**src/rtl/io_hex_display_pkg.sv**
```systemverilog
// Shared definitions for the hex/decimal display: converter FSM states,
// digit count and the active-low seven-segment decoder.
package io_hex_display_pkg;

    localparam int NDIG = 8;

    typedef enum logic [1:0] {
        IDLE = 2'd0,
        CONV = 2'd1,
        DONE = 2'd2
    } conv_state_t;

    // Segment order is {g,f,e,d,c,b,a}, a lit segment is 0
    localparam logic [6:0] SEG_0     = 7'b1000000;
    localparam logic [6:0] SEG_1     = 7'b1111001;
    localparam logic [6:0] SEG_2     = 7'b0100100;
    localparam logic [6:0] SEG_3     = 7'b0110000;
    localparam logic [6:0] SEG_4     = 7'b0011001;
    localparam logic [6:0] SEG_5     = 7'b0010010;
    localparam logic [6:0] SEG_6     = 7'b0000010;
    localparam logic [6:0] SEG_7     = 7'b1111000;
    localparam logic [6:0] SEG_8     = 7'b0000000;
    localparam logic [6:0] SEG_9     = 7'b0010000;
    localparam logic [6:0] SEG_BLANK = 7'h7F;

    function automatic logic [6:0] seg_decode(input logic [3:0] nib);
        case (nib)
            4'd0:    seg_decode = SEG_0;
            4'd1:    seg_decode = SEG_1;
            4'd2:    seg_decode = SEG_2;
            4'd3:    seg_decode = SEG_3;
            4'd4:    seg_decode = SEG_4;
            4'd5:    seg_decode = SEG_5;
            4'd6:    seg_decode = SEG_6;
            4'd7:    seg_decode = SEG_7;
            4'd8:    seg_decode = SEG_8;
            4'd9:    seg_decode = SEG_9;
            default: seg_decode = SEG_BLANK;
        endcase
    endfunction

endpackage

```
**src/rtl/io_hex_display_if.sv**
```systemverilog
// Port bundle between a CPU output port and its display instance.
interface io_hex_display_if;
    logic [31:0] value;
    logic [7:0]  an;
    logic [6:0]  seg;
    logic        busy;
    logic        ovf;

    modport master (output value, input an, seg, busy, ovf);
    modport slave  (input value, output an, seg, busy, ovf);
endinterface

```
**src/rtl/io_hex_display_bin2bcd_seq.sv**
```systemverilog
// Sequential double-dabble converter: 32-bit binary to 10 BCD digits,
// one bit per cycle, 32 CONV cycles plus one DONE cycle.
module bin2bcd_seq
    import io_hex_display_pkg::*;
(
    input  logic        clock,
    input  logic        reset,
    input  logic        start,
    input  logic [31:0] bin,
    output logic        busy,
    output logic        done,
    output logic [39:0] bcd
);

    conv_state_t state;
    logic [31:0] shreg;
    logic [39:0] bcd_work;
    logic [39:0] bcd_adj;
    logic [4:0]  bit_cnt;

    // Pre-shift correction so every nibble stays a valid decimal digit after doubling
    always_comb begin
        bcd_adj = bcd_work;
        for (int i = 0; i < 10; i++) begin
            if (bcd_work[4*i +: 4] >= 4'd5)
                bcd_adj[4*i +: 4] = bcd_work[4*i +: 4] + 4'd3;
        end
    end

    always_ff @(posedge clock) begin
        if (reset) begin
            state    <= IDLE;
            shreg    <= '0;
            bcd_work <= '0;
            bit_cnt  <= '0;
            busy     <= 1'b0;
            done     <= 1'b0;
        end else begin
            case (state)
                IDLE: begin
                    if (start) begin
                        shreg    <= bin;
                        bcd_work <= '0;
                        bit_cnt  <= '0;
                        busy     <= 1'b1;
                        state    <= CONV;
                    end
                end
                CONV: begin
                    {bcd_work, shreg} <= {bcd_adj, shreg} << 1;
                    bit_cnt <= bit_cnt + 5'd1;
                    if (bit_cnt == 5'd31) begin
                        done  <= 1'b1;
                        state <= DONE;
                    end
                end
                DONE: begin
                    busy  <= 1'b0;
                    done  <= 1'b0;
                    state <= IDLE;
                end
                default: begin
                    busy  <= 1'b0;
                    done  <= 1'b0;
                    state <= IDLE;
                end
            endcase
        end
    end

    assign bcd = bcd_work;

endmodule

```
**src/rtl/io_hex_display.sv**
```systemverilog
// Decimal display for one CPU output port: change detect, BCD conversion,
// digit scan and decode. Define DISP_LZB_EN for leading-zero blanking.
module io_hex_display
    import io_hex_display_pkg::*;
#(
    parameter int SCAN_DIV = 50000
)(
    input  logic             clock,
    input  logic             reset,
    io_hex_display_if.slave  bus
);

    localparam int CNT_W = (SCAN_DIV > 2) ? $clog2(SCAN_DIV) : 1;
    localparam logic [CNT_W-1:0] SCAN_LAST = CNT_W'(SCAN_DIV - 1);

    logic [31:0]      last_val;
    logic [31:0]      bcd_disp;
    logic             ovf_r;
    logic             start;
    logic             conv_busy;
    logic             conv_done;
    logic [39:0]      conv_bcd;
    logic [CNT_W-1:0] scan_cnt;
    logic [2:0]       digit_idx;
    logic [3:0]       cur_nib;
    logic             blank;
    logic [7:0]       an_r;
    logic [6:0]       seg_r;

    // Changes arriving while converting are picked up once the FSM is idle again
    assign start = !conv_busy && (bus.value != last_val);

    bin2bcd_seq u_conv (
        .clock (clock),
        .reset (reset),
        .start (start),
        .bin   (bus.value),
        .busy  (conv_busy),
        .done  (conv_done),
        .bcd   (conv_bcd)
    );

    always_ff @(posedge clock) begin
        if (reset) begin
            last_val <= '0;
            bcd_disp <= '0;
            ovf_r    <= 1'b0;
        end else begin
            if (start)
                last_val <= bus.value;
            if (conv_done) begin
                bcd_disp <= conv_bcd[31:0];
                ovf_r    <= |conv_bcd[39:32];
            end
        end
    end

    assign cur_nib = bcd_disp[{digit_idx, 2'b00} +: 4];

`ifdef DISP_LZB_EN
    logic [2:0] msd;

    // Digit 0 is never blanked, so an all-zero value still shows "0"
    always_comb begin
        msd = '0;
        for (int i = 1; i < NDIG; i++) begin
            if (bcd_disp[4*i +: 4] != 4'd0)
                msd = 3'(i);
        end
    end

    assign blank = !ovf_r && (digit_idx > msd);
`else
    assign blank = 1'b0;
`endif

    always_ff @(posedge clock) begin
        if (reset) begin
            scan_cnt  <= '0;
            digit_idx <= '0;
            an_r      <= 8'hFE;
            seg_r     <= SEG_0;
        end else begin
            if (scan_cnt == SCAN_LAST) begin
                scan_cnt  <= '0;
                digit_idx <= digit_idx + 3'd1;
            end else begin
                scan_cnt <= scan_cnt + CNT_W'(1);
            end
            an_r  <= ~(8'd1 << digit_idx);
            seg_r <= blank ? SEG_BLANK : seg_decode(cur_nib);
        end
    end

    assign bus.an   = an_r;
    assign bus.seg  = seg_r;
    assign bus.busy = conv_busy;
    assign bus.ovf  = ovf_r;

endmodule

```
**src/flat_wrapper.sv**
```systemverilog
// flat-port wrapper written by rule: the top's interface ports become plain ports
module io_hex_display_flat import io_hex_display_pkg::*;
#(
    parameter int SCAN_DIV = 50000
)
  (clock, reset, bus_value, bus_an, bus_seg, bus_busy, bus_ovf);
  io_hex_display_if bus_i ();
  input  logic clock;
  input  logic reset;
  input wire logic [$bits(bus_i.value)-1:0] bus_value;
  output wire logic [$bits(bus_i.an)-1:0] bus_an;
  output wire logic [$bits(bus_i.seg)-1:0] bus_seg;
  output wire logic [$bits(bus_i.busy)-1:0] bus_busy;
  output wire logic [$bits(bus_i.ovf)-1:0] bus_ovf;
  assign bus_i.value = bus_value;
  assign bus_an = bus_i.an;
  assign bus_seg = bus_i.seg;
  assign bus_busy = bus_i.busy;
  assign bus_ovf = bus_i.ovf;
  io_hex_display #(.SCAN_DIV(SCAN_DIV)) u_core (.clock(clock), .reset(reset), .bus(bus_i));
endmodule
```
**config.mk**
```make
export PLATFORM = asap7
export DESIGN_NAME = io_hex_display_flat
export DESIGN_NICKNAME = d
export VERILOG_FILES = /design/src/rtl/io_hex_display_pkg.sv /design/src/rtl/io_hex_display_if.sv /design/src/rtl/io_hex_display_bin2bcd_seq.sv /design/src/rtl/io_hex_display.sv /design/src/flat_wrapper.sv
export SDC_FILE = /design/constraint.sdc
export NUM_CORES = 1
export LEC_CHECK = 0
export BUFFER_PORTS_ARGS = -buffer_cell BUFx2_ASAP7_75t_R
export CAP_MARGIN = 20
export CELL_PAD_IN_SITES_DETAIL_PLACEMENT = 1
export CELL_PAD_IN_SITES_GLOBAL_PLACEMENT = 2
export CORE_MARGIN = 3
export CORE_UTILIZATION = 35
export CORNER = TC
export CTS_CLUSTER_SIZE = 10
export DETAILED_ROUTE_END_ITERATION = 10
export PLACE_DENSITY_LB_ADDON = 0.25
export SYNTH_ARGS = -nofsm -noshare
export SYNTH_HDL_FRONTEND = slang
export SYNTH_SLANG_ARGS = --single-unit
```
**constraint.sdc**
```tcl
# times in ps, capacitances in fF
create_clock -name clock -period 1050 [get_ports clock]
set_clock_uncertainty 15 [all_clocks]
set_input_delay 52.5 -clock clock [delete_from_list [all_inputs] [get_ports clock]]
set_output_delay 52.5 -clock clock [all_outputs]
set_load 5 [all_outputs]
```
==> summary.txt, run 1 <==
Nets: 1082
Clock tree sinks: 180
Vias: 8741
DP Worst Slack: 589.4 ps
Final WL: 2.708 mm
CTS tree: built
Register Area: 52.50 um2
Worst relative slew slack: 0.2176
Die Area: 637.1 um2
Post-synth top flop: DFFHQNx1
Num CTS Buffers: 17
Core outline area: 362.3 um2
Worst path required time: 1104 ps
Worst slew pin tran: 250.4 ps
Final hold vios: 0
Pwr dens: 3157 nW/um2
DRT Pass-1 Iters: 3
Status: complete, no violations
Synthesized cell area: 129.6 um2
PortBufs: 50
Seq/Total Area, Yosys: 0.4050
Mean Syn Cell Area: 0.1326 um2
Worst skew pair latency: 88 ps
Area grow syn2layout: 11.01%
Crit path arrival time: 518 ps
Vias/cell: 7.278
Tcrit/Tclk final: 0.4415
Wire length per cell: 2.255 um
Vias in the first global route: 8325
Worst-case clock buffer depth: 2
Setup TNS: 0 ps
N_diodes: 0
Share of post-route cells with drive strength above 1: 0.3648
RSZ-0062 raised after global routing: false
Multi-input gate area: 68.76 um2
Max Cap Viol: 0
Max-slew violations: 0
Post-synth ARST share: 0
FP Rows: 70
Overall Global Routing Usage: 0.05063
Post-synthesis net count: 1011
# setup viols final: 0
Initial DRC count: 199
Peak VDD IR: 1.382 mV
Synth Register Bits: 180
Clock-pin transition on the worst setup and hold timing paths: 19 ps
Worst Path Buf+Inv: 1
Post-DP HPWL: 1.727 mm
Worst Reg-to-Reg Cells: 7
CP dominant cell by count: NAND2x1
Largest net degree at the start of global routing: 67
Post-layout minimum cycle time: 463.5 ps
Static leakage: 130.0 nW
Critical-path top delay cell: DFFHQNx1
H-tree Lvls: 4
Hold EP: u_core.u_conv.shreg[0]$_SDFFE_PP0P_
IO Pins: 51
Synth warn: 1
Most common cell after layout, fill and taps aside: DFFHQNx1
Antenna-violating nets left: 0
Slowest cell delay on critical path: 126 ps
Setup WS post-layout: 586.5 ps
Final GP Congestion: 0.5252
Distinct cells, synth: 32
CP max FO: 23
R2R Setup Slk: 586 ps
Setup Crit Path Kind: reg -> reg
Crit start category: register
Clk root buf: BUFx4
Worst min path class: in -> reg
Initial Utilization: 0.3577
Die width: 25.24 um
Fmax: 2157 MHz
Delay-heaviest family, CP: flip-flops
Gate Count Post-Synth: 977
Worst Setup End Kind: register
Launch point of the worst hold path: bus_value[0]
Gr ovfl total: 0
Fill count: 2107
Die Y-Extent: 25.24 um
Hold Path Depth: 5
Most frequent cells in the layout: DFFHQNx1, NAND2x1, BUFx2
Residual DRC: 0
WHS: 8.426 ps
First-pass GRT wire length: 4.272 mm
R2r startpoint: u_core.digit_idx[1]$_SDFFE_PP0P_
RR Endpoint: u_core.bus.seg[6]$_SDFF_PP1_
CP Cell Sequence: INVx1, NAND2x1, OA222x2, AO22x1, NAND2x1, XNOR2x2, NAND3x1
[per-layer routing]
| metal | vias to the layer above | part of all wire | wire length [um] | global-route usage |
|---|---|---|---|---|
| M7 | - | 0 | 0 | 0 |
| M6 | 0 | 0 | 0 | 0 |
| M5 | 0 | 0.018 | 48 | 0.01064 |
| M4 | 27 | 0.056 | 151 | 0.01906 |
| M3 | 203 | 0.48 | 1297 | 0.09903 |
| M2 | 4960 | 0.45 | 1210 | 0.1165 |
| M1 | 3551 | - | - | - |
[sequential cells by signal, summed over array words and instances, names as in the netlist]
name,flops
u_core.digit_idx,3
u_core.u_conv.busy,1
u_core.u_conv.bcd,40
u_core.u_conv.bit_cnt,5
u_core.u_conv.shreg,32
u_core.bcd_disp,32
u_core.u_conv.state,2
u_core.bus.an,8
u_core.last_val,32
u_core.bus.seg,7
u_core.scan_cnt,16
u_core.u_conv.done,1
u_core.bus.ovf,1
[timing repair]
action                                  in CTS  in global routing
gates resized for setup                      0                  0
hold endpoints to repair                    40                  2
setup buffers                                0                  0
endpoints found under the setup margin       0                  0
hold buffers                                65                  2
[logic make-up (layout without fill, tap and decap cells)]
kind of cell              after synthesis  in the layout  share of synthesized area
buffers and inverters                 143            227                    0.06447
xor gates and xnor gates               47             47                    0.05828
and+or+nand+nor                       328            328                     0.2267
DFF                                   180            180                     0.4050
AOI/OAI and AO/OA                     279            279                     0.2455
[cell type report]
type | instances | share of cell area
inverter | 71 | 0.02179
sequential | 180 | 0.3650
tap | 140 | 0.02838
multi-input combinational | 654 | 0.4780
clock inverter | 12 | 0.01338
timing repair buffer | 124 | 0.06355
clock buffer | 20 | 0.03000
[Yosys cell counts (all sizes together) (3+ instances only)]
library cell | instances | area share
AO32 | 16 | 0.014
NAND2 | 127 | 0.086
INV | 71 | 0.024
AND5 | 4 | 0.0036
OA21 | 33 | 0.026
OA222 | 3 | 0.0041
OAI22 | 6 | 0.0068
AO221 | 19 | 0.021
XOR2 | 34 | 0.042
OAI21 | 9 | 0.0081
OR3 | 33 | 0.022
OR4 | 8 | 0.0063
OA211 | 97 | 0.087
NAND3 | 3 | 0.0037
NOR2 | 48 | 0.032
AND3 | 44 | 0.030
DFFHQN | 180 | 0.41
BUF | 72 | 0.041
AND4 | 14 | 0.011
AO21 | 60 | 0.041
XNOR2 | 13 | 0.016
AND2 | 35 | 0.024
OR2 | 11 | 0.0074
AOI211 | 4 | 0.0054
AOI21 | 27 | 0.024
[tightest hold or removal path: stages]
cell and delay, ps:
BUFx2 15, BUFx2 22, INVx1 9, OR4x1 16
AOI21x1 9
[worst max-delay path by stage]
stage / start / endpoint / slack [ps] / cells after the start
detailed placement: u_core.digit_idx[1]$_SDFFE_PP0P_ / u_core.bus.seg[3]$_SDFF_PP0_ / 589 / 7
floorplan: u_core.scan_cnt[0]$_SDFF_PP0_ / u_core.scan_cnt[15]$_SDFF_PP0_ / 679 / 7
global placement: bus_value[6] / u_core.u_conv.bcd[22]$_SDFFE_PP0P_ / 596 / 8
CTS: u_core.digit_idx[1]$_SDFFE_PP0P_ / u_core.bus.seg[6]$_SDFF_PP1_ / 581 / 7
finish: u_core.digit_idx[1]$_SDFFE_PP0P_ / u_core.bus.seg[6]$_SDFF_PP1_ / 586 / 7
global route: u_core.digit_idx[1]$_SDFFE_PP0P_ / u_core.bus.seg[6]$_SDFF_PP1_ / 561 / 7
[power breakdown]
| group | switching, mW | internal (mW) |
|---|---|---|
| logic | 0.0267 | 0.0271 |
| clock network | 0.0872 | 0.0939 |
| registers | 0.00681 | 0.212 |
| total | 0.121 | 0.333 |
[metrics by stage]
stage | instances | total power [mW] | utilization | area (um2)
after floorplan | 977 | 0.2692 | - | 129.6
after global placement | 1102 | 0.2766 | 0.3664 | 132.7
after detailed placement | 1102 | 0.2767 | 0.3664 | 132.7
after CTS | 1199 | 0.4576 | 0.3967 | 143.7
after global routing | 1201 | 0.4665 | 0.3971 | 143.9
final | 1201 | 0.4542 | 0.3971 | 143.9
(Power assumes the default switching activity.)
==> run 2: changes to the inputs <==
--- a/config.mk
+++ b/config.mk
@@ -5,6 +5,7 @@
 export SDC_FILE = /design/constraint.sdc
 export NUM_CORES = 1
 export LEC_CHECK = 0
+export ABC_AREA = 1
 export BUFFER_PORTS_ARGS = -buffer_cell BUFx2_ASAP7_75t_R
 export CAP_MARGIN = 20
 export CELL_PAD_IN_SITES_DETAIL_PLACEMENT = 1
==> constraint.sdc (replaced) <==
# times in ps, capacitances in fF
create_clock -name clock -period 410 [get_ports clock]
set_clock_uncertainty 15 [all_clocks]
set_input_delay 20.5 -clock clock [delete_from_list [all_inputs] [get_ports clock]]
set_output_delay 20.5 -clock clock [all_outputs]
set_load 5 [all_outputs]
==> run 2 against run 1 <==
  * Worst setup slack got worse by 530 ps
  * Combinational power grew to 6.7 times the previous value
  * Flip-flop and latch count unchanged
  * Critical path type unchanged
  * Sequential share of layout area decreased by 4.9 points
  * Routed wire length is 13% higher
  * Die area is 9.0% higher
  * Largest cell class unchanged
  * Design area up 15%
  * Area after synthesis grew 12%
  * Critical endpoint is now u_core.u_conv.busy$_SDFFE_PP0P_
  * Worst hold slack lost 4.1 ps
  * Final cell count increased by 22%
  * Register-to-register slack lost 530 ps
  * Synthesized cell count is 18% higher
==> summary.txt, run 2 <==
Distinct cells, synth: 33
Switching pwr: 0.4465 mW
Multi-input gate area: 80.38 um2
Final WL: 3.055 mm
Post-CTS Setup Bufs: 0
Max-slew violations: 0
M3 WL: 1.409 mm
Synth warn: 1
Post-CTS Hold Fix Bufs: 129
Most numerous cell in the Yosys netlist: DFFHQNx1
Routed M4 length: 123 um
Worst skew pair latency: 90 ps
Seq/Total Area, Yosys: 0.3621
Synth Register Bits: 180
M2 WL: 1.451 mm
Max layer used: M5
Top cell type by total area after synthesis: DFFHQNx1
Post-synth ARST share: 0
Mean Syn Cell Area: 0.1262 um2
Gate Count Post-Synth: 1149
Clk pwr share: 0.350
Most common cell after layout, fill and taps aside: DFFHQNx1
Vias in the first global route: 9594
Setup Crit Path Kind: reg -> reg
Crit path arrival time: 411 ps
DRT Pass-1 Iters: 3
CP max FO: 64
Setup WS post-layout: 52.39 ps
Yosys top cell area share: 0.3621
Crit start category: register
Die width: 26.35 um
Commonest cells post-synth: DFFHQNx1, INVx1, AOI21x1, OA21x2, NAND2x1
Setup TNS: 0 ps
Post-DP HPWL: 2.019 mm
Worst-case clock buffer depth: 2
Area grow syn2layout: 14.56%
Register Area: 52.49 um2
Status: complete, no violations
CTS resizes: 0
Die Y-Extent: 26.35 um
Post-layout minimum cycle time: 357.6 ps
Sw frac: 0.3025
CTS tree: built
Combinational share of power: 0.245
Tcrit/Tclk final: 0.8722
Share of post-route cells with drive strength above 1: 0.3453
Internal: 1.030 mW
Initial DRC count: 109
Fill count: 2533
Pwr dens: 8888 nW/um2
Max reg flops: 40
Initial Utilization: 0.3574
Tot Pwr: 1.476 mW
Die Area: 694.4 um2
Residual DRC: 0
Post-synth top flop: DFFHQNx1
Largest net degree at the start of global routing: 65
Worst slew pin tran: 170.5 ps
Fin util: 0.4094
N_diodes: 0
Wire length per cell: 2.092 um
Nets: 1333
Fmax: 2796 MHz
H-tree Lvls: 4
Overall Global Routing Usage: 0.05321
Vias/cell: 6.783
Main area contributors after synthesis: DFFHQNx1, AOI21x1, OA21x2, NAND2x1, OAI21x1
Antenna-violating nets left: 0
PortBufs: 50
Worst path required time: 463 ps
IO Pins: 51
RSZ-0062 raised after global routing: false
Clock tree sinks: 180
Max Cap Viol: 0
FP Rows: 74
Gr ovfl total: 0
Worst Setup End Kind: register
Peak VDD IR: 3.022 mV
Vias: 9903
Final hold vios: 0
Clock-pin transition on the worst setup and hold timing paths: 20 ps
# setup viols final: 0
Worst min path class: in -> reg
Core outline area: 405.7 um2
Worst relative slew slack: 0.4671
Synthesized cell area: 145.0 um2
First-pass GRT wire length: 4.852 mm
Num CTS Buffers: 17
Static leakage: 148.6 nW
Clk root buf: BUFx4
Post-synthesis net count: 1183
Most frequent cells in the layout: DFFHQNx1, BUFx2, INVx1
Register share of total power: 0.404
Final GP Congestion: 0.5302
DP Worst Slack: 65.36 ps
## run 2: cell types whose count changed after synthesis, moves of 18 or more
cell / delta
AOI21x1: +98
OA211x2: -96
INVx1: +81
OA21x2: +70
OAI21x1: +56
NAND2x1: -26
AO221x1: -19
BUFx2: -18
## run 2: power by group through the flow
stage / logic (mW) / clock network (mW) / registers, mW
finish: 0.362 / 0.517 / 0.597
global route: 0.381 / 0.542 / 0.598
CTS: 0.364 / 0.527 / 0.598
detailed placement: 0.334 / 0 / 0.617
global placement: 0.333 / 0 / 0.616
floorplan: 0.300 / 0 / 0.614
## run 2: cell type report
type,instances,area share
Timing Repair Buffer,197,0.09104
Sequential cell,180,0.3160
Multi-Input combinational cell,747,0.4840
Clock inverter,8,0.007199
Clock buffer,24,0.03397
Inverter,156,0.04179
Tap cell,148,0.02599
## run 2: path summary, 6_finish.rpt
| kind | start | to | slack (ps) | cells past startpoint |
|---|---|---|---|---|
| hold reg to reg | u_core.bcd_disp[11]$_SDFFE_PP0P_ | u_core.bcd_disp[11]$_SDFFE_PP0P_ | 37 | 1 |
| setup / recovery | u_core.last_val[5]$_SDFFE_PP0P_ | u_core.u_conv.busy$_SDFFE_PP0P_ | 52 | 10 |
| setup reg to reg | u_core.last_val[5]$_SDFFE_PP0P_ | u_core.u_conv.busy$_SDFFE_PP0P_ | 52 | 10 |
| hold / removal | bus_value[0] | u_core.last_val[0]$_SDFFE_PP0P_ | 4 | 6 |
## run 2: kinds of logic after synthesis
group	count (synthesis)	synth area share
flops	180	0.3621
compound gates	383	0.2958
xor+xnor	66	0.07302
simple gates	298	0.1857
buf+inv	222	0.08348
## run 2: metrics by stage
| stage | std cells | area, um2 | hold slack, ps |
|---|---|---|---|
| floorplan | 1149 | 145.0 | 16.34 |
| global placement | 1299 | 149.8 | 37.12 |
| detailed placement | 1299 | 149.8 | 37.12 |
| CTS | 1460 | 166.1 | 0.7646 |
| global route | 1460 | 166.1 | 0.4036 |
| finish | 1460 | 166.1 | 4.350 |
## run 2: critical path, cell delays in order (launching register included)
cell	delay [ps]
DFFHQNx1	60
XOR2x2	34
AND2x2	22
NAND2x1	14
NOR2x1	19
NAND2x1	16
OAI21x1	16
BUFx6f	48
INVx1	36
NAND2x1	21
AOI21x1	15
## run 2: routing by layer
layer,global-route usage,vias to the layer above
M1,-,4055
M7,0,-
M3,0.1011,231
M4,0.01383,37
M6,0,0
M5,0.01384,0
M2,0.1295,5580
==> run 3: changes to the inputs <==
--- a/config.mk
+++ b/config.mk
@@ -16,6 +16,7 @@
 export CTS_CLUSTER_SIZE = 10
 export DETAILED_ROUTE_END_ITERATION = 10
 export PLACE_DENSITY_LB_ADDON = 0.25
+export REMOVE_ABC_BUFFERS = 1
 export SYNTH_ARGS = -nofsm -noshare
 export SYNTH_HDL_FRONTEND = slang
 export SYNTH_SLANG_ARGS = --single-unit
==> run 3 against run 2 <==
  * Worst hold slack better by 9.0 ps
  * Via count is 1.2% lower
  * Clock-buffer cell count is 3 lower
  * Routed wire length is 0.52% higher
  * Design area hardly changed
  * Global-route usage is 0.054 points higher
  * Worst setup slack worse by 0.29 ps
==> summary.txt, run 3 (synthesis gave the netlist of run 2 again) <==
Initial Utilization: 0.3574
Routed M4 length: 179 um
Nets: 1334
Die Area: 694.4 um2
Clock tree sinks: 180
DP Worst Slack: 74.27 ps
Launch point of the worst hold path: reset
Worst skew pair latency: 89 ps
Worst min path class: in -> reg
WHS: 13.31 ps
Worst Setup End Kind: register
Cell Count, Final, Fillers Out: 1461
Final WL: 3.071 mm
Post-CTS Hold Fix Bufs: 131
R2R Setup Slk: 52 ps
Max reg flops: 40
Hold Path Depth: 5
CTS resizes: 0
Post-Place Cells: 1298
Share of post-route cells with drive strength above 1: 0.3458
Tcrit/Tclk final: 0.8729
Hold EP: u_core.u_conv.bit_cnt[3]$_SDFFE_PP0P_
Vias: 9784
Initial DRC count: 159
# setup viols final: 0
Setup Crit Path Kind: reg -> reg
Clock-pin transition on the worst setup and hold timing paths: 19 ps
Most frequent cells in the layout: BUFx2, DFFHQNx1, INVx1
Crit path arrival time: 415 ps
Final hold vios: 0
IO Pins: 51
Largest net degree at the start of global routing: 66
Num CTS Buffers: 17
Gr ovfl total: 0
N_diodes: 0
Final GP Congestion: 0.5343
PortBufs: 50
FP Rows: 74
Area grow syn2layout: 14.51%
Fill count: 2485
Post-CTS Setup Bufs: 0
Post-layout minimum cycle time: 357.9 ps
Worst path required time: 467 ps
Fmax: 2794 MHz
Wire length per cell: 2.102 um
Worst Reg-to-Reg Cells: 11
Slowest cell delay on critical path: 59 ps
Worst slew pin tran: 152.0 ps
Antenna-violating nets left: 0
Static leakage: 147.6 nW
Core outline area: 405.7 um2
M3 WL: 1.457 mm
First-pass GRT wire length: 4.873 mm
CP Cell Sequence: XOR2x2, NAND2x1, INVx1, NAND2x1, NOR2x1, NAND2x1, OAI21x1, BUFx6f, INVx1, NAND2x1, AOI21x1
Setup WS post-layout: 52.11 ps
Max Cap Viol: 0
Peak VDD IR: 5.911 mV
Worst-case clock buffer depth: 2
Tot Pwr: 1.445 mW
Pwr dens: 8706 nW/um2
Overall Global Routing Usage: 0.05375
Die width: 26.35 um
RSZ-0062 raised after global routing: false
Max-slew violations: 0
Post-DP HPWL: 1.978 mm
CP dominant cell by count: NAND2x1
CP max FO: 64
Status: complete, no violations
Worst relative slew slack: 0.5249
Clk root buf: BUFx4
Residual DRC: 0
Vias/cell: 6.697
Crit start category: register
CTS tree: built
Fin util: 0.4092
RR Endpoint: u_core.u_conv.state[0]$_SDFFE_PP0P_
Die Y-Extent: 26.35 um
H-tree Lvls: 4
DRT Pass-1 Iters: 2
Critical-path top delay cell: DFFHQNx1
Vias in the first global route: 9501
M2 WL: 1.384 mm
R2r startpoint: u_core.last_val[15]$_SDFFE_PP0P_
-- run 3: report_power, final --
part           internal (mW)  total [mW]  switching (mW)
combinational          0.152       0.357           0.205
sequential             0.572       0.597          0.0241
clock                  0.265       0.491           0.226
-- run 3: cell type report --
type	instances	area [um2]	share of cell area
flip-flops and latches	180	52.49	0.3162
multi-input cells	747	80.38	0.4842
inverters	156	6.940	0.04181
clock inverters	11	2.027	0.01221
clock buffers	21	4.797	0.02890
well taps	148	4.316	0.02600
repair buffers	198	15.06	0.09073
-- run 3: stage by stage --
stage          area [um2]  setup TNS (ps)
6_report            166.0               0
3_3_place_gp        149.6               0
3_5_place_dp        149.6               0
2_1_floorplan       139.7          -36128
4_1_cts             166.0               0
5_1_grt             166.0               0
-- run 3: worst max path at each step --
stage | from | to | slack, ps
after floorplan | u_core.u_conv.state[1]$_SDFFE_PP0P_ | u_core.u_conv.shreg[10]$_SDFFE_PP0P_ | -508
after global placement | u_core.last_val[0]$_SDFFE_PP0P_ | u_core.last_val[0]$_SDFFE_PP0P_ | 79
after detailed placement | u_core.last_val[13]$_SDFFE_PP0P_ | u_core.last_val[0]$_SDFFE_PP0P_ | 74
after CTS | u_core.u_conv.state[1]$_SDFFE_PP0P_ | u_core.u_conv.bit_cnt[1]$_SDFFE_PP0P_ | 69
after global routing | u_core.last_val[15]$_SDFFE_PP0P_ | u_core.u_conv.state[0]$_SDFFE_PP0P_ | 37
final | u_core.last_val[15]$_SDFFE_PP0P_ | u_core.u_conv.state[0]$_SDFFE_PP0P_ | 52
-- run 3: routing by layer --
layer  vias up  share of wire  track usage
M6           0              0            0
M5           0          0.016      0.01058
M3         224           0.47       0.1058
M7           -              0            0
M2        5466           0.45       0.1241
M4          37          0.058      0.01992
M1        4057              -            -
-- run 3: critical path, delay by kind of cell, from the launching register on --
kind	cells	cell delay, ps
compound gates	2	30
xor+xnor	1	32
buf+inv	3	91
flops	1	59
simple gates	5	79
